==> src/rtl/lv_reg_bank_pkg.sv <==
// Shared types and helpers for the lv register bank: FSM states, address regions
// and the decode that maps an address onto a region.
package lv_reg_bank_pkg;

    typedef enum logic [1:0] {
        ST_IDLE   = 2'd0,
        ST_ACCESS = 2'd1,
        ST_RESP   = 2'd2
    } state_t;

    typedef enum logic [1:0] {
        RGN_RO   = 2'd0,
        RGN_RW   = 2'd1,
        RGN_RWC  = 2'd2,
        RGN_NONE = 2'd3
    } region_t;

    localparam int unsigned RO_BASE = 0;

    // Regions are packed back to back: RO, then RW, then RWC.
    function automatic region_t region_decode(input int unsigned addr,
                                              input int unsigned num_ro,
                                              input int unsigned num_rw,
                                              input int unsigned num_rwc);
        if (addr < RO_BASE + num_ro)
            return RGN_RO;
        else if (addr < RO_BASE + num_ro + num_rw)
            return RGN_RW;
        else if (addr < RO_BASE + num_ro + num_rw + num_rwc)
            return RGN_RWC;
        else
            return RGN_NONE;
    endfunction

endpackage

==> src/rtl/lv_reg_bank_if.sv <==
// SPI-side register access bus: single-cycle requests in, one-cycle acks out.
interface lv_reg_bank_if #(
    parameter int REG_AW = 7,
    parameter int REG_DW = 8
);
    logic              i_spi_reg_ren;
    logic              i_spi_reg_wen;
    logic [REG_AW-1:0] i_spi_reg_addr;
    logic [REG_DW-1:0] i_spi_reg_wdata;
    logic              o_reg_spi_rack;
    logic              o_reg_spi_wack;
    logic              o_reg_spi_rstatus;
    logic              o_reg_spi_wstatus;
    logic [REG_DW-1:0] o_reg_spi_rdata;
    logic              o_busy;

    modport master (
        output i_spi_reg_ren, i_spi_reg_wen, i_spi_reg_addr, i_spi_reg_wdata,
        input  o_reg_spi_rack, o_reg_spi_wack, o_reg_spi_rstatus, o_reg_spi_wstatus,
        input  o_reg_spi_rdata, o_busy
    );

    modport slave (
        input  i_spi_reg_ren, i_spi_reg_wen, i_spi_reg_addr, i_spi_reg_wdata,
        output o_reg_spi_rack, o_reg_spi_wack, o_reg_spi_rstatus, o_reg_spi_wstatus,
        output o_reg_spi_rdata, o_busy
    );
endinterface

==> src/rtl/lv_rwc_bit_reg.sv <==
// Sticky status word: set pulses OR-accumulate every cycle, a read strobe clears
// the word, and a set arriving with the clear survives it.
module lv_rwc_bit_reg #(
    parameter int WIDTH = 8
) (
    input  logic             i_clk,
    input  logic             i_rst_n,
    input  logic [WIDTH-1:0] i_set,
    input  logic             i_clr,
    output logic [WIDTH-1:0] o_q
);
    logic [WIDTH-1:0] q_reg;

    always_ff @(posedge i_clk or negedge i_rst_n) begin
        if (!i_rst_n)
            q_reg <= '0;
        else
            q_reg <= (q_reg & ~{WIDTH{i_clr}}) | i_set;
    end

    assign o_q = q_reg;
endmodule

==> src/rtl/lv_reg_bank.sv <==
// Register bank with RO status, RW config and read-clear sticky words behind a
// three-state IDLE/ACCESS/RESP access FSM.
module lv_reg_bank
    import lv_reg_bank_pkg::*;
#(
    parameter int                          REG_AW         = 7,
    parameter int                          REG_DW         = 8,
    parameter int                          NUM_RO         = 4,
    parameter int                          NUM_RW         = 8,
    parameter int                          NUM_RWC        = 2,
    parameter logic [NUM_RW*REG_DW-1:0]    RW_DEFAULT     = '0,
    parameter logic [(1<<REG_AW)-1:0]      TEST_ONLY_MASK = '0
) (
    input  logic                         i_clk,
    input  logic                         i_rst_n,
    lv_reg_bank_if.slave                 spi,
    input  logic [NUM_RO*REG_DW-1:0]     i_ro_data,
    input  logic [NUM_RWC*REG_DW-1:0]    i_rwc_set,
    output logic [NUM_RW*REG_DW-1:0]     o_rw_data,
    output logic [NUM_RWC*REG_DW-1:0]    o_rwc_data,
    input  logic                         i_test_mode_status,
    input  logic                         i_cfg_mode_status
);
    state_t            state_reg;
    logic [REG_AW-1:0] addr_reg;
    logic [REG_DW-1:0] wdata_reg;
    logic              rd_reg;
    logic              conflict_reg;
    logic              rack_reg, wack_reg, rstatus_reg, wstatus_reg;
    logic [REG_DW-1:0] rdata_reg;

    region_t           region;
    logic              reject;
    logic              resolve;
    logic [REG_DW-1:0] rdata_next;
    logic [NUM_RW-1:0] rw_wr;
    logic [NUM_RWC-1:0] rwc_clr;

    assign region  = region_decode(32'(addr_reg), NUM_RO, NUM_RW, NUM_RWC);
    assign resolve = (state_reg == ST_ACCESS);

    // Mode inputs are used live here, so they count as sampled at the resolving edge.
    always_comb begin
        reject = 1'b0;
        if (conflict_reg || region == RGN_NONE)
            reject = 1'b1;
        if (TEST_ONLY_MASK[addr_reg] && !i_test_mode_status)
            reject = 1'b1;
        if (!rd_reg && (region == RGN_RO || region == RGN_RWC))
            reject = 1'b1;
        if (!rd_reg && region == RGN_RW && !i_test_mode_status && !i_cfg_mode_status)
            reject = 1'b1;
    end

    always_comb begin
        rdata_next = '0;
        rw_wr      = '0;
        rwc_clr    = '0;
        for (int k = 0; k < NUM_RO; k++)
            if (addr_reg == REG_AW'(RO_BASE + k))
                rdata_next = i_ro_data[k*REG_DW +: REG_DW];
        for (int k = 0; k < NUM_RW; k++)
            if (addr_reg == REG_AW'(NUM_RO + k)) begin
                rdata_next = o_rw_data[k*REG_DW +: REG_DW];
                rw_wr[k]   = resolve && !rd_reg && !reject;
            end
        for (int k = 0; k < NUM_RWC; k++)
            if (addr_reg == REG_AW'(NUM_RO + NUM_RW + k)) begin
                rdata_next = o_rwc_data[k*REG_DW +: REG_DW];
                rwc_clr[k] = resolve && rd_reg && !reject;
            end
        if (reject)
            rdata_next = '0;
    end

    always_ff @(posedge i_clk or negedge i_rst_n) begin
        if (!i_rst_n) begin
            state_reg    <= ST_IDLE;
            addr_reg     <= '0;
            wdata_reg    <= '0;
            rd_reg       <= 1'b0;
            conflict_reg <= 1'b0;
            rack_reg     <= 1'b0;
            wack_reg     <= 1'b0;
            rstatus_reg  <= 1'b0;
            wstatus_reg  <= 1'b0;
            rdata_reg    <= '0;
        end else begin
            case (state_reg)
                ST_IDLE: begin
                    if (spi.i_spi_reg_ren || spi.i_spi_reg_wen) begin
                        state_reg    <= ST_ACCESS;
                        addr_reg     <= spi.i_spi_reg_addr;
                        wdata_reg    <= spi.i_spi_reg_wdata;
                        rd_reg       <= spi.i_spi_reg_ren;
                        conflict_reg <= spi.i_spi_reg_ren && spi.i_spi_reg_wen;
                    end
                end
                ST_ACCESS: begin
                    state_reg   <= ST_RESP;
                    rack_reg    <= rd_reg;
                    wack_reg    <= !rd_reg;
                    rstatus_reg <= rd_reg && reject;
                    wstatus_reg <= !rd_reg && reject;
                    rdata_reg   <= rd_reg ? rdata_next : '0;
                end
                ST_RESP: begin
                    state_reg   <= ST_IDLE;
                    rack_reg    <= 1'b0;
                    wack_reg    <= 1'b0;
                    rstatus_reg <= 1'b0;
                    wstatus_reg <= 1'b0;
                    rdata_reg   <= '0;
                end
                default: state_reg <= ST_IDLE;
            endcase
        end
    end

    genvar gi;
    generate
        for (gi = 0; gi < NUM_RW; gi++) begin : g_rw
            logic [REG_DW-1:0] q_reg;
            always_ff @(posedge i_clk or negedge i_rst_n) begin
                if (!i_rst_n)
                    q_reg <= RW_DEFAULT[gi*REG_DW +: REG_DW];
                else if (rw_wr[gi])
                    q_reg <= wdata_reg;
            end
            assign o_rw_data[gi*REG_DW +: REG_DW] = q_reg;
        end

        for (gi = 0; gi < NUM_RWC; gi++) begin : g_rwc
            lv_rwc_bit_reg #(.WIDTH(REG_DW)) u_rwc (
                .i_clk   (i_clk),
                .i_rst_n (i_rst_n),
                .i_set   (i_rwc_set[gi*REG_DW +: REG_DW]),
                .i_clr   (rwc_clr[gi]),
                .o_q     (o_rwc_data[gi*REG_DW +: REG_DW])
            );
        end
    endgenerate

    assign spi.o_reg_spi_rack    = rack_reg;
    assign spi.o_reg_spi_wack    = wack_reg;
    assign spi.o_reg_spi_rstatus = rstatus_reg;
    assign spi.o_reg_spi_wstatus = wstatus_reg;
    assign spi.o_reg_spi_rdata   = rdata_reg;
    assign spi.o_busy            = (state_reg != ST_IDLE);
endmodule

==> src/flat_wrapper.sv <==
// flat-port wrapper written by rule: the top's interface ports become plain ports
module lv_reg_bank_flat import lv_reg_bank_pkg::*;
#(
    parameter int                          REG_AW         = 7,
    parameter int                          REG_DW         = 8,
    parameter int                          NUM_RO         = 4,
    parameter int                          NUM_RW         = 8,
    parameter int                          NUM_RWC        = 2,
    parameter logic [NUM_RW*REG_DW-1:0]    RW_DEFAULT     = '0,
    parameter logic [(1<<REG_AW)-1:0]      TEST_ONLY_MASK = '0
)
  (i_clk, i_rst_n, i_ro_data, i_rwc_set, o_rw_data, o_rwc_data, i_test_mode_status, i_cfg_mode_status, spi_i_spi_reg_ren, spi_i_spi_reg_wen, spi_i_spi_reg_addr, spi_i_spi_reg_wdata, spi_o_reg_spi_rack, spi_o_reg_spi_wack, spi_o_reg_spi_rstatus, spi_o_reg_spi_wstatus, spi_o_reg_spi_rdata, spi_o_busy);
  lv_reg_bank_if #(.REG_AW(REG_AW), .REG_DW(REG_DW)) spi_i ();
  input  logic i_clk;
  input  logic i_rst_n;
  input  logic [NUM_RO*REG_DW-1:0] i_ro_data;
  input  logic [NUM_RWC*REG_DW-1:0] i_rwc_set;
  output logic [NUM_RW*REG_DW-1:0] o_rw_data;
  output logic [NUM_RWC*REG_DW-1:0] o_rwc_data;
  input  logic i_test_mode_status;
  input  logic i_cfg_mode_status;
  input wire logic [$bits(spi_i.i_spi_reg_ren)-1:0] spi_i_spi_reg_ren;
  input wire logic [$bits(spi_i.i_spi_reg_wen)-1:0] spi_i_spi_reg_wen;
  input wire logic [$bits(spi_i.i_spi_reg_addr)-1:0] spi_i_spi_reg_addr;
  input wire logic [$bits(spi_i.i_spi_reg_wdata)-1:0] spi_i_spi_reg_wdata;
  output wire logic [$bits(spi_i.o_reg_spi_rack)-1:0] spi_o_reg_spi_rack;
  output wire logic [$bits(spi_i.o_reg_spi_wack)-1:0] spi_o_reg_spi_wack;
  output wire logic [$bits(spi_i.o_reg_spi_rstatus)-1:0] spi_o_reg_spi_rstatus;
  output wire logic [$bits(spi_i.o_reg_spi_wstatus)-1:0] spi_o_reg_spi_wstatus;
  output wire logic [$bits(spi_i.o_reg_spi_rdata)-1:0] spi_o_reg_spi_rdata;
  output wire logic [$bits(spi_i.o_busy)-1:0] spi_o_busy;
  assign spi_i.i_spi_reg_ren = spi_i_spi_reg_ren;
  assign spi_i.i_spi_reg_wen = spi_i_spi_reg_wen;
  assign spi_i.i_spi_reg_addr = spi_i_spi_reg_addr;
  assign spi_i.i_spi_reg_wdata = spi_i_spi_reg_wdata;
  assign spi_o_reg_spi_rack = spi_i.o_reg_spi_rack;
  assign spi_o_reg_spi_wack = spi_i.o_reg_spi_wack;
  assign spi_o_reg_spi_rstatus = spi_i.o_reg_spi_rstatus;
  assign spi_o_reg_spi_wstatus = spi_i.o_reg_spi_wstatus;
  assign spi_o_reg_spi_rdata = spi_i.o_reg_spi_rdata;
  assign spi_o_busy = spi_i.o_busy;
  lv_reg_bank #(.REG_AW(REG_AW), .REG_DW(REG_DW), .NUM_RO(NUM_RO), .NUM_RW(NUM_RW), .NUM_RWC(NUM_RWC), .RW_DEFAULT(RW_DEFAULT), .TEST_ONLY_MASK(TEST_ONLY_MASK)) u_core (.i_clk(i_clk), .i_rst_n(i_rst_n), .spi(spi_i), .i_ro_data(i_ro_data), .i_rwc_set(i_rwc_set), .o_rw_data(o_rw_data), .o_rwc_data(o_rwc_data), .i_test_mode_status(i_test_mode_status), .i_cfg_mode_status(i_cfg_mode_status));
endmodule
==> config.mk <==
export PLATFORM = ihp-sg13g2
export DESIGN_NAME = lv_reg_bank_flat
export DESIGN_NICKNAME = d
export VERILOG_FILES = /design/src/rtl/lv_reg_bank_pkg.sv /design/src/rtl/lv_reg_bank_if.sv /design/src/rtl/lv_rwc_bit_reg.sv /design/src/rtl/lv_reg_bank.sv /design/src/flat_wrapper.sv
export SDC_FILE = /design/constraint.sdc
export NUM_CORES = 1
export LEC_CHECK = 0
export BUFFER_PORTS_ARGS = -buffer_cell sg13g2_buf_4
export CAP_MARGIN = 20
export CORE_MARGIN = 20
export CORE_UTILIZATION = 58
export DETAILED_ROUTE_END_ITERATION = 16
export GPL_ROUTABILITY_DRIVEN = 1
export PLACE_DENSITY = 0.88
export SETUP_SLACK_MARGIN = 0.2
export SKIP_LAST_GASP = 1
export SLEW_MARGIN = 20
export SYNTH_ARGS = -nofsm -noshare
export SYNTH_HDL_FRONTEND = slang
export SYNTH_SLANG_ARGS = --single-unit
==> constraint.sdc <==
create_clock -name i_clk -period 1.7 [get_ports i_clk]
set_input_delay 0.085 -clock i_clk [delete_from_list [all_inputs] [get_ports i_clk]]
set_output_delay 0.085 -clock i_clk [all_outputs]
set_load 0.05 [all_outputs]
# ---- Yosys cells after proc, flatten, opt, wreduce, memory -nomap -nowiden
# Memory sizes are Yosys's and may differ from the RTL's.
# Index checks and enable logic that the tools add are counted.
dict set report classes {
  eq_ne 19
  div_mod_pow 0
  n_bitwise 6
  reduce_logical 25
  n_shift 0
  n_addsub 0
  muxes 41
  multipliers 0
  magnitude_cmp 4
}
# op n
set ops {}
lappend ops {{$mux W8} 16}
lappend ops {{$eq A7 B4 Y1 const B} 6}
lappend ops {{$eq A7 B3 Y1 const B} 4}
lappend ops {{$and A8 B8 Y8} 2}
lappend ops {{$mux W1} 16}
lappend ops {{$not A8 Y8} 2}
lappend ops {{$or A8 B8 Y8} 2}
lappend ops {{$pmux W8 S2} 1}
lappend ops {{$eq A7 B2 Y1 const B} 2}
lappend ops {{$lt A7 B4 Y1 const B} 2}
lappend ops {{$logic_and A1 B1 Y1} 12}
lappend ops {{$lt A7 B8 Y1 const B} 1}
lappend ops {{$pmux W1 S2} 4}
lappend ops {{$eq A7 B1 Y1 const B} 1}
lappend ops {{$logic_not A7 Y1} 1}
lappend ops {{$lt A7 B3 Y1 const B} 1}
lappend ops {{$eq A2 B2 Y1 const B} 3}
lappend ops {{$mux W2} 3}
lappend ops {{$eq A2 B1 Y1 const B} 2}
lappend ops {{$logic_not A1 Y1} 4}
lappend ops {{$logic_not A2 Y1} 2}
lappend ops {{$pmux W2 S2} 1}
lappend ops {{$reduce_bool A2 Y1} 2}
lappend ops {{$logic_or A1 B1 Y1} 3}
lappend ops {{2 further kinds} 2}
dict set report totals {
  ff_bits 111
  mem_bits_rw 0
  mem_count 1
  romBits 128
  latchBits 0
  output_inout_bits 93
}
# memory depth width read_ports rd_clocked_by_memory_dff wr line
set memory_table {}
lappend memory_table {{(no name shown)} 128 1 1 0 0 lv_reg_bank.sv:47} ;# if (TEST_ONLY_MASK[addr_reg] && !i_test_mode_status)

# ---- Depth between registers and ports, before layout
# Gate-level depths: netlist (run 1).
dict set report logic_depth {
  word_depth 18
  mapped_depth 9
  depth_no_buf 6
}

# ---- Cells and area by module
# A second synthesis (run 1) with hierarchy kept.
dict set report hier_totals {
  hier_cells 503
  area_unflattened_um2 10110.5
}
# mod instances cells_each area_per_inst_um2
set by_module_without_submodules {}
lappend by_module_without_submodules {lv_reg_bank 1 469 9087.2}
lappend by_module_without_submodules {lv_rwc_bit_reg 2 17 511.7}

# ---- Least setup slack after synthesis (run 1)
# OpenSTA, ideal clock, no wires.
dict set report synth_timing {
  path_kind {register -> register}
  startpoint {register u_core.state_reg[1]}
  endpoint {register u_core.wdata_reg[0]}
  path_slack_ns 0.544
  setup_ns 0.122
  t_required_ns 1.578
  stages_incl_launch_ff 7
  t_arrival_ns 1.034
  cell_sequence {dfrbpq_1 buf_2 nor2_2 inv_1 nor2_1 buf_2 mux2_1}
}
dict set report synth_between {
  elab_chain_len 2
}
# item line
set synth_lines {}
lappend synth_lines {{start, declared} lv_reg_bank.sv:24} ;# state_t state_reg;
lappend synth_lines {{start signal, assigned} lv_reg_bank.sv:78} ;# state_reg <= ST_IDLE;
lappend synth_lines {{start signal, assigned} lv_reg_bank.sv:92} ;# state_reg <= ST_ACCESS;
lappend synth_lines {{start signal, assigned} lv_reg_bank.sv:100} ;# state_reg <= ST_RESP;
lappend synth_lines {{$logic_not A2 Y1} lv_reg_bank.sv:89} ;# case (state_reg)
lappend synth_lines {{$reduce_and A2 Y1 (no source line)} --}
lappend synth_lines {{end signal, assigned} lv_reg_bank.sv:94} ;# wdata_reg <= spi.i_spi_reg_wdata;
lappend synth_lines {{end, declared} lv_reg_bank.sv:26} ;# logic [REG_DW-1:0] wdata_reg;
# Every way passes these cells.
# A chain may end at the register's enable or synchronous reset.

# ---- Worst setup path in the final report (run 1)
dict set report layout_timing {
  startpoint {register u_core.state_reg[0]}
  endpoint {register u_core.g_rw[6].q_reg[3]}
}
dict set report layout_between {
  elab_chain_len 4
}
# item line
set layout_lines {}
lappend layout_lines {{$eq A2 B1 Y1} lv_reg_bank.sv:40} ;# assign resolve = (state_reg == ST_ACCESS);
lappend layout_lines {{$logic_and A1 B1 Y1 (2 in a row)} lv_reg_bank.sv:65} ;# rw_wr[k] = resolve && !rd_reg && !reject;
lappend layout_lines {{$mux W1} lv_reg_bank.sv:63} ;# if (addr_reg == REG_AW'(NUM_RO + k)) begin
lappend layout_lines {{end signal, assigned} lv_reg_bank.sv:126} ;# q_reg <= RW_DEFAULT[gi*REG_DW +: REG_DW];
lappend layout_lines {{end signal, assigned} lv_reg_bank.sv:128} ;# q_reg <= wdata_reg;
lappend layout_lines {{end, declared} lv_reg_bank.sv:123} ;# logic [REG_DW-1:0] q_reg;
# Every way passes these cells.

==> results of run 1 <==
==> critical path: stages (launching register included) <==
cell      delay [ns]
dfrbpq_1        0.27
nor2b_2         0.16
and3_2          0.18
and4_1          0.21
nand2_1         0.07
buf_1           0.25
mux2_1          0.19
==> kinds of logic after synthesis <==
group,Yosys count
xor gates and xnor gates,1
AOI/OAI and AO/OA,96
muxes,96
and+or+nand+nor,139
buffers and inverters,56
DFF,111
==> layer usage <==
layer,track usage,vias to the layer above
Metal5,0,-
Metal3,0.185,349
Metal2,0.328,2252
Metal1,-,2363
Metal4,0.0121,19
==> metrics by stage <==
step / instances / area [um^2] / worst slack, ns / util
global placement: 686 / 12400 / 0.316 / 0.737
floorplan: 499 / 10000 / 0.544 / -
detailed placement: 686 / 12400 / 0.273 / 0.737
global route: 738 / 13400 / 0.184 / 0.794
CTS: 738 / 13400 / 0.231 / 0.794
finish: 738 / 13400 / 0.253 / 0.794
==> final cells by class <==
class / count / area, um^2
clock buffers: 17 / 392
clock inverters: 1 / 5.44
fillers: 607 / 3470
inverters: 14 / 79.8
multi-input cells: 332 / 4060
flip-flops and latches: 111 / 5440
repair buffers: 263 / 3400
==> layout by cell type (no fill, tap or decap), drive strengths merged, types with 18 or more instances in the layout <==
cell type / netlist / final
a22oi: 30 / 30
a21o: 18 / 18
o21ai: 25 / 25
dfrbpq: 111 / 111
buf: 42 / 246
nand2: 35 / 35
dlygate4sd3: 0 / 34
nand3: 26 / 26
nor2: 20 / 20
mux2: 95 / 95
==> power by group through the flow <==
stage	registers, mW	clock network (mW)	logic [mW]
finish	4.29	1.33	2.65
global route	4.32	1.43	2.80
CTS	4.28	1.34	2.59
detailed placement	4.31	0	2.52
global placement	4.29	0	2.45
floorplan	4.42	0	1.59
==> worst paths after layout <==
path,slack (ns),depth (start not counted),end,start
worst max-delay path,0.25,6,u_core.g_rw[6].q_reg[3],u_core.state_reg[0]
worst min-delay path,0.06,5,u_core.spi.o_reg_spi_rdata[5],i_ro_data[29]
worst max register to register,0.25,6,u_core.g_rw[6].q_reg[3],u_core.state_reg[0]
worst min register to register,0.30,2,u_core.spi.o_reg_spi_rdata[7],u_core.spi.o_reg_spi_rdata[7]
max in group asynchronous,1.15,4,u_core.wdata_reg[2],i_rst_n
min in group asynchronous,0.07,2,u_core.g_rw[6].q_reg[0],i_rst_n
==> repair_timing <==
item	CTS	global route
hold buffers	34	0
gates resized for setup	0	3
setup endpoints to repair	0	8
endpoints found under the hold margin	33	0
==> flow_summary.toml, run 1 <==
[floorplanning]
ioPinCount = 162
die_area_um2 = 29400
num_rows = 34
die_w_um = 171
core_area_um2 = 16800
start_util = 0.595
num_tap_cells = 0
die_h_um = 171

[sta]
worst-slew-pin-transition_ns = 0.441
fin_crit_sh = 0.851
drv_fanout = 1
rsz0062_at_grt = "true"
max_slew_margin = 0.824
finalHoldViolCount = 0
clock.fmax_mhz = 691
skew_ns = 0.00574
drv_slew = 0
timing.hold.ws_ns = 0.0645
layout_min_cycle_time_ns = 1.45
setup_viol = 0
tns_ns = 0

[routing]
ant_nets = 0
dr.first_iter.drc_count = 470
drc = 0
wl_metal4_mm = 2.24
wirelength_mm = 27.3
via_count = 4983
dr.pass1.iters = 4
routed.top_layer = "Metal5"
wl_per_cell_um = 37.0
dr_wl_metal3_mm = 11.4
vias_per_cell = 6.75
wl_metal2_mm = 13.5

[placement]
io_buffers = 161
dp_hpwl_mm = 21.4
gp_congestion = 0.554

[clocking]
cts_setup_buffers = 0
clk_pin_slew_ns = 0.04
cts_buffers = 17
clk_latency_ns = 0.35
numClockSinks = 111
cts_buffer_depth = 2
htree_levels = 4
ctsRootBufferMaster = "buf_4"
cts_tree = "done"

[power_and_ir_drop]
p_seq_frac = 0.518
p_per_area_nw_per_um2 = 618
p_leak_nw = 347
netSwitchingFraction = 0.298
combPwrFrac = 0.320
intPower_mw = 5.80
finalPower_mw = 8.27
clkPwrFrac = 0.161
ir_drop_mv = 12.2
switchingPower_mw = 2.47

[status]
failed_checks = "max-fanout violations"
outcome = "finished with violations"

[worst_setup_path]
setup.worst_path.start_class = "flip-flop"
end_kind = "flip-flop"
cp_max_fo = 8
cp.required_ns = 1.93
crit_arrival_ns = 1.68
crit_type = "reg2reg"

[final_layout]
layout.nets = 808
antenna-diode-count = 0
drive_above_1_share = 0.271
area_delta_synth_final_pct = 33.5
largest_reg_flops = 64

[yosys]
syn_inst = 499
synth_compound_area_frac = 0.103
synth_seq_cells = 111
synthTopCellsByArea = "dfrbpq_1 (54%), mux2_1 (17%), a22oi_1 (3.3%)"
netlist_area_um2 = 10000
synthTopCellsByCount = "dfrbpq_1 (111), mux2_1 (95), nand2_1 (33)"
synth_top_cell_area_share = 0.543
synth.most_common_cell = "dfrbpq_1"
synth-main-ff-cell = "dfrbpq_1"
synth_mux_area_frac = 0.176
ys_types = 34
yosysTopAreaCell = "dfrbpq_1"
yosysWarnings = 1
synth_xor_area_frac = 0.00145
syn_nets = 568
synthSimpleGateAreaFrac = 0.125
seq_area_frac_synth = 0.543
synth_comb_area_leader = "multiplexers"
syn_area_per_cell_um2 = 20.1

[grt]
grt_pass1_vias = 5000
track_usage = 0.127
grt_max_degree = 17
grt_overflow_total = 0
antenna_found_initial = 0
grt_pass1_wl_mm = 40.2

[hold_path]
worstHoldPathType = "in2reg"

[job]
maxCapViolCount = 0
Note: power is estimated with default switching activity, not from simulation.
==> run 2, diff against run 1 <==
--- a/config.mk
+++ b/config.mk
@@ -7,7 +7,6 @@
 export LEC_CHECK = 0
 export BUFFER_PORTS_ARGS = -buffer_cell sg13g2_buf_4
 export CAP_MARGIN = 20
-export CORE_MARGIN = 20
 export CORE_UTILIZATION = 58
 export DETAILED_ROUTE_END_ITERATION = 16
 export GPL_ROUTABILITY_DRIVEN = 1
==> constraint.sdc (replaced) <==
create_clock -name i_clk -period 1.7 [get_ports i_clk]
set_input_delay 0.17 -clock i_clk [delete_from_list [all_inputs] [get_ports i_clk]]
set_output_delay 0.17 -clock i_clk [all_outputs]
set_load 0.05 [all_outputs]
==> flow_summary.toml, run 2 (synthesized netlist as in run 1, its figures left out) <==
[grt]
grt_max_degree = 17
grt_pass1_vias = 4985
track_usage = 0.128
antenna_found_initial = 0
grt_overflow_total = 0
grt_pass1_wl_mm = 39.2

[worst_setup_path]
crit_type = "reg2reg"
rr_startpoint = "u_core.state_reg[0]"
setup.worst_path.start_class = "flip-flop"
cp.required_ns = 1.93
end_kind = "flip-flop"
cp_max_fo = 8
reg2reg_setup_slack_ns = 0.25
crit_arrival_ns = 1.68
reg2reg_depth = 6
r2r-end = "u_core.g_rw[5].q_reg[0]"

[job]
maxCapViolCount = 0

[clocking]
cts_setup_buffers = 0
cts_tree = "done"
cts_buffer_depth = 2
clk_latency_ns = 0.35
clk_pin_slew_ns = 0.04
cts_buffers = 17
numClockSinks = 111
ctsRootBufferMaster = "buf_4"
htree_levels = 4

[floorplanning]
die_w_um = 166
die_h_um = 166
start_util = 0.595
core_area_um2 = 16800
num_tap_cells = 0
die_area_um2 = 27700
ioPinCount = 162
num_rows = 34

[sta]
rsz0062_at_grt = "true"
finalHoldViolCount = 0
tns_ns = 0
clock.fmax_mhz = 690
setup_viol = 0
drv_fanout = 1
skew_ns = 0.00473
max_slew_margin = 0.843
worst-slew-pin-transition_ns = 0.393
layout_min_cycle_time_ns = 1.45
fin_crit_sh = 0.853
drv_slew = 0

[final_layout]
largest_reg_flops = 64
drive_above_1_share = 0.275
layout.nets = 805
antenna-diode-count = 0
area_delta_synth_final_pct = 32.9
fillers = 610
final_common_cell = "buf_4"
multi_input_area_um2 = 4060
register_area_um2 = 5440
mostFrequentLayoutCells = "buf_4 (163), dfrbpq_1 (111), mux2_1 (95), buf_1 (61), nand2_1 (33)"
layout.cells.non_filler = 735

[hold_path]
min_path_cells = 3
holdCritStartpoint = "spi_i_spi_reg_addr[3]"
worstHoldPathType = "in2reg"
holdPathEnd = "u_core.addr_reg[3]"

[power_and_ir_drop]
p_leak_nw = 347
ir_drop_mv = 9.32
p_per_area_nw_per_um2 = 618
finalPower_mw = 8.23

[placement]
io_buffers = 161
gp_congestion = 0.554
dp_hpwl_mm = 20.7
dp.cells = 689

[status]
outcome = "finished with violations"
failed_checks = "max-fanout violations"

[routing]
wirelength_mm = 26.5
ant_nets = 0
via_count = 5057
dr.pass1.iters = 5
wl_per_cell_um = 36.1
vias_per_cell = 6.88
dr.first_iter.drc_count = 506
drc = 0
## run 2: cell count changes in the layout (fill, tap and decap cells not counted), sizes merged
| cell | delta |
|---|---|
| buf | +3 |
| dlygate4sd3 | -6 |
## run 2: final cells by class
type / count / area share
Clock buffer: 17 / 0.0295
Clock inverter: 1 / 0.000409
Inverter: 14 / 0.00600
Multi-Input combinational cell: 332 / 0.305
Sequential cell: 111 / 0.409
Timing Repair Buffer: 260 / 0.251
## run 2: per-layer routing
layer	global-route usage	routed length, um
Metal3	0.188	11200
Metal5	0	96
Metal2	0.334	13300
Metal4	0.00606	1890
## run 2: how the worst max path moves through the flow
stage | start | endpoint | slack, ns | depth (start not counted)
2_1_floorplan | u_core.state_reg[1] | u_core.wdata_reg[0] | 0.54 | 6
3_3_place_gp | u_core.addr_reg[2] | u_core.spi.o_reg_spi_rdata[5] | 0.30 | 8
3_5_place_dp | u_core.addr_reg[3] | u_core.g_rw[2].q_reg[1] | 0.27 | 6
4_1_cts | u_core.addr_reg[3] | u_core.g_rw[2].q_reg[1] | 0.25 | 6
5_1_grt | u_core.addr_reg[2] | u_core.spi.o_reg_spi_rdata[5] | 0.18 | 8
6_report | u_core.state_reg[0] | u_core.g_rw[5].q_reg[0] | 0.25 | 6
## run 2: timing repair
item,CTS,global route
hold endpoints to repair,19,9
hold buffers,19,9
gates resized for setup,0,7
endpoints found under the setup margin,0,31
## run 2: through the flow
stage	instance area, um^2	utilization	setup slack, ns	hold WS [ns]
finish	13300	0.790	0.250	0.0131
detailed placement	12400	0.738	0.267	0.279
global route	13300	0.790	0.182	0.000584
global placement	12400	0.738	0.302	0.275
floorplan	10000	-	0.544	0.238
CTS	13100	0.780	0.249	0.00246
## run 2: power breakdown
| group | internal (mW) | switching (mW) | total (mW) |
|---|---|---|---|
| clock network | 0.714 | 0.618 | 1.33 |
| logic | 1.06 | 1.53 | 2.60 |
| registers | 4.01 | 0.286 | 4.30 |
## run 2: critical path: stages, from the launching register on
cell	delay, ns
dfrbpq_1	0.28
nor2b_2	0.15
and3_2	0.17
and4_1	0.21
nand2_1	0.13
buf_1	0.21
mux2_1	0.17
==> run 3, diff against run 2 <==
--- a/config.mk
+++ b/config.mk
@@ -7,10 +7,10 @@
 export LEC_CHECK = 0
 export BUFFER_PORTS_ARGS = -buffer_cell sg13g2_buf_4
 export CAP_MARGIN = 20
-export CORE_UTILIZATION = 58
+export CORE_UTILIZATION = 54
 export DETAILED_ROUTE_END_ITERATION = 16
 export GPL_ROUTABILITY_DRIVEN = 1
-export PLACE_DENSITY = 0.88
+export PLACE_DENSITY = 0.83
 export SETUP_SLACK_MARGIN = 0.2
 export SKIP_LAST_GASP = 1
 export SLEW_MARGIN = 20
==> constraint.sdc (replaced) <==
create_clock -name i_clk -period 1.65 [get_ports i_clk]
set_input_delay 0.165 -clock i_clk [delete_from_list [all_inputs] [get_ports i_clk]]
set_output_delay 0.165 -clock i_clk [all_outputs]
set_load 0.05 [all_outputs]
==> flow_summary.toml, run 3 (synthesized netlist as in run 1, its figures left out) <==
[status]
outcome = "finished with violations"
failed_checks = "max-fanout violations"

[power_and_ir_drop]
switchingPower_mw = 2.51
p_seq_frac = 0.521
clkPwrFrac = 0.160
intPower_mw = 5.99
p_per_area_nw_per_um2 = 632
p_leak_nw = 409
finalPower_mw = 8.50
ir_drop_mv = 17.3
netSwitchingFraction = 0.295
combPwrFrac = 0.319

[routing]
drc = 0
wl_per_cell_um = 36.0
dr.pass1.iters = 5
ant_nets = 0
vias_per_cell = 6.72
dr.first_iter.drc_count = 471
via_count = 5003
wirelength_mm = 26.8

[sta]
timing.hold.ws_ns = 0.192
max_slew_margin = 0.845
clock.fmax_mhz = 729
tns_ns = 0
drv_fanout = 1
fin_crit_sh = 0.832
finalHoldViolCount = 0
skew_ns = 0.00545
setup_viol = 0
worst-slew-pin-transition_ns = 0.389
layout_min_cycle_time_ns = 1.37
drv_slew = 0
rsz0062_at_grt = "false"

[final_layout]
layout.cells.non_filler = 745
mostFrequentLayoutCells = "buf_4 (163), dfrbpq_1 (109), mux2_1 (95), buf_1 (64)"
fin_area_um2 = 13400
area_delta_synth_final_pct = 34.2
layout.nets = 815
fillers = 709
drive_above_1_share = 0.279
antenna-diode-count = 0
largest_reg_flops = 64
final_common_cell = "buf_4"

[placement]
dp_hpwl_mm = 21.1
gp_congestion = 0.545
io_buffers = 161
placed_area_um2 = 12500
dp.cells = 694

[clocking]
clk_latency_ns = 0.34
cts_buffers = 17
cts_tree = "done"
ctsRootBufferMaster = "buf_4"
clk_pin_slew_ns = 0.04
numClockSinks = 111
cts_buffer_depth = 2
htree_levels = 4

[worst_setup_path]
setup.worst_path.start_class = "flip-flop"
crit_arrival_ns = 1.59
cp.required_ns = 1.86
end_kind = "flip-flop"
crit_type = "reg2reg"
rr_startpoint = "u_core.addr_reg[2]"
startpoint = "u_core.addr_reg[2]"
cp_max_fo = 8

[grt]
grt_overflow_total = 0
antenna_found_initial = 0
grt_max_degree = 17
grt_pass1_wl_mm = 39.2
track_usage = 0.123
grt_pass1_vias = 4923

[floorplanning]
start_util = 0.557
ioPinCount = 162
die_h_um = 171
num_rows = 35
die_area_um2 = 29300
core_area_um2 = 18000
num_tap_cells = 0
die_w_um = 171

[hold_path]
holdCritStartpoint = "i_ro_data[29]"
worstHoldPathType = "in2reg"

[job]
maxCapViolCount = 0
run 3: critical path: stages (launching register included):
cell and delay, ns:
dfrbpq_2 0.25, buf_2 0.16, buf_1 0.17, buf_1 0.15, nor3_1 0.06, a21oi_1 0.10
o21ai_1 0.08, a221oi_1 0.17, a22oi_1 0.10
run 3: layout make-up:
type	instances	area [um^2]	share of cell area
flip-flops and latches	111	5440	0.405
repair buffers	270	3450	0.257
multi-input cells	332	4070	0.303
inverters	14	79.8	0.00594
clock inverters	1	5.44	0.000405
clock buffers	17	392	0.0292
run 3: path summary, 6_finish.rpt:
check                                           endpoint  slack [ns]  cells past startpoint
min reg2reg                u_core.spi.o_reg_spi_rdata[6]        0.29                      2
max reg2reg                u_core.spi.o_reg_spi_rdata[5]        0.28                      8
min                        u_core.spi.o_reg_spi_rdata[5]        0.19                      5
min in group asynchronous  u_core.spi.o_reg_spi_rdata[2]        0.20                      2
max in group asynchronous        u_core.g_rw[2].q_reg[6]        1.06                      3
max                        u_core.spi.o_reg_spi_rdata[5]        0.28                      8
run 3: repair_timing:
item	4_1_cts	5_1_grt
endpoints found under the setup margin	6	41
endpoints found under the hold margin	22	11
gates resized for setup	2	9
hold buffers	22	11
setup buffers	0	0
run 3: metrics by stage:
step	utilization	worst slack [ns]
2_1_floorplan	-	0.494
5_1_grt	0.748	0.204
3_5_place_dp	0.694	0.197
6_report	0.748	0.277
4_1_cts	0.736	0.216
3_3_place_gp	0.694	0.291
run 3: power groups by stage:
| stage | Sequential, mW | Combinational [mW] | Clock [mW] |
|---|---|---|---|
| floorplan | 4.56 | 1.64 | 0 |
| global placement | 4.44 | 2.52 | 0 |
| detailed placement | 4.45 | 2.59 | 0 |
| CTS | 4.41 | 2.64 | 1.37 |
| global route | 4.47 | 2.90 | 1.46 |
| finish | 4.43 | 2.71 | 1.36 |
run 3: per-layer routing:
metal,vias up,global-route usage,routed length (um)
Metal1,2367,-,-
Metal2,2321,0.323,13400
Metal3,307,0.180,11300
Metal4,8,0.00512,2080
Metal5,-,0,54
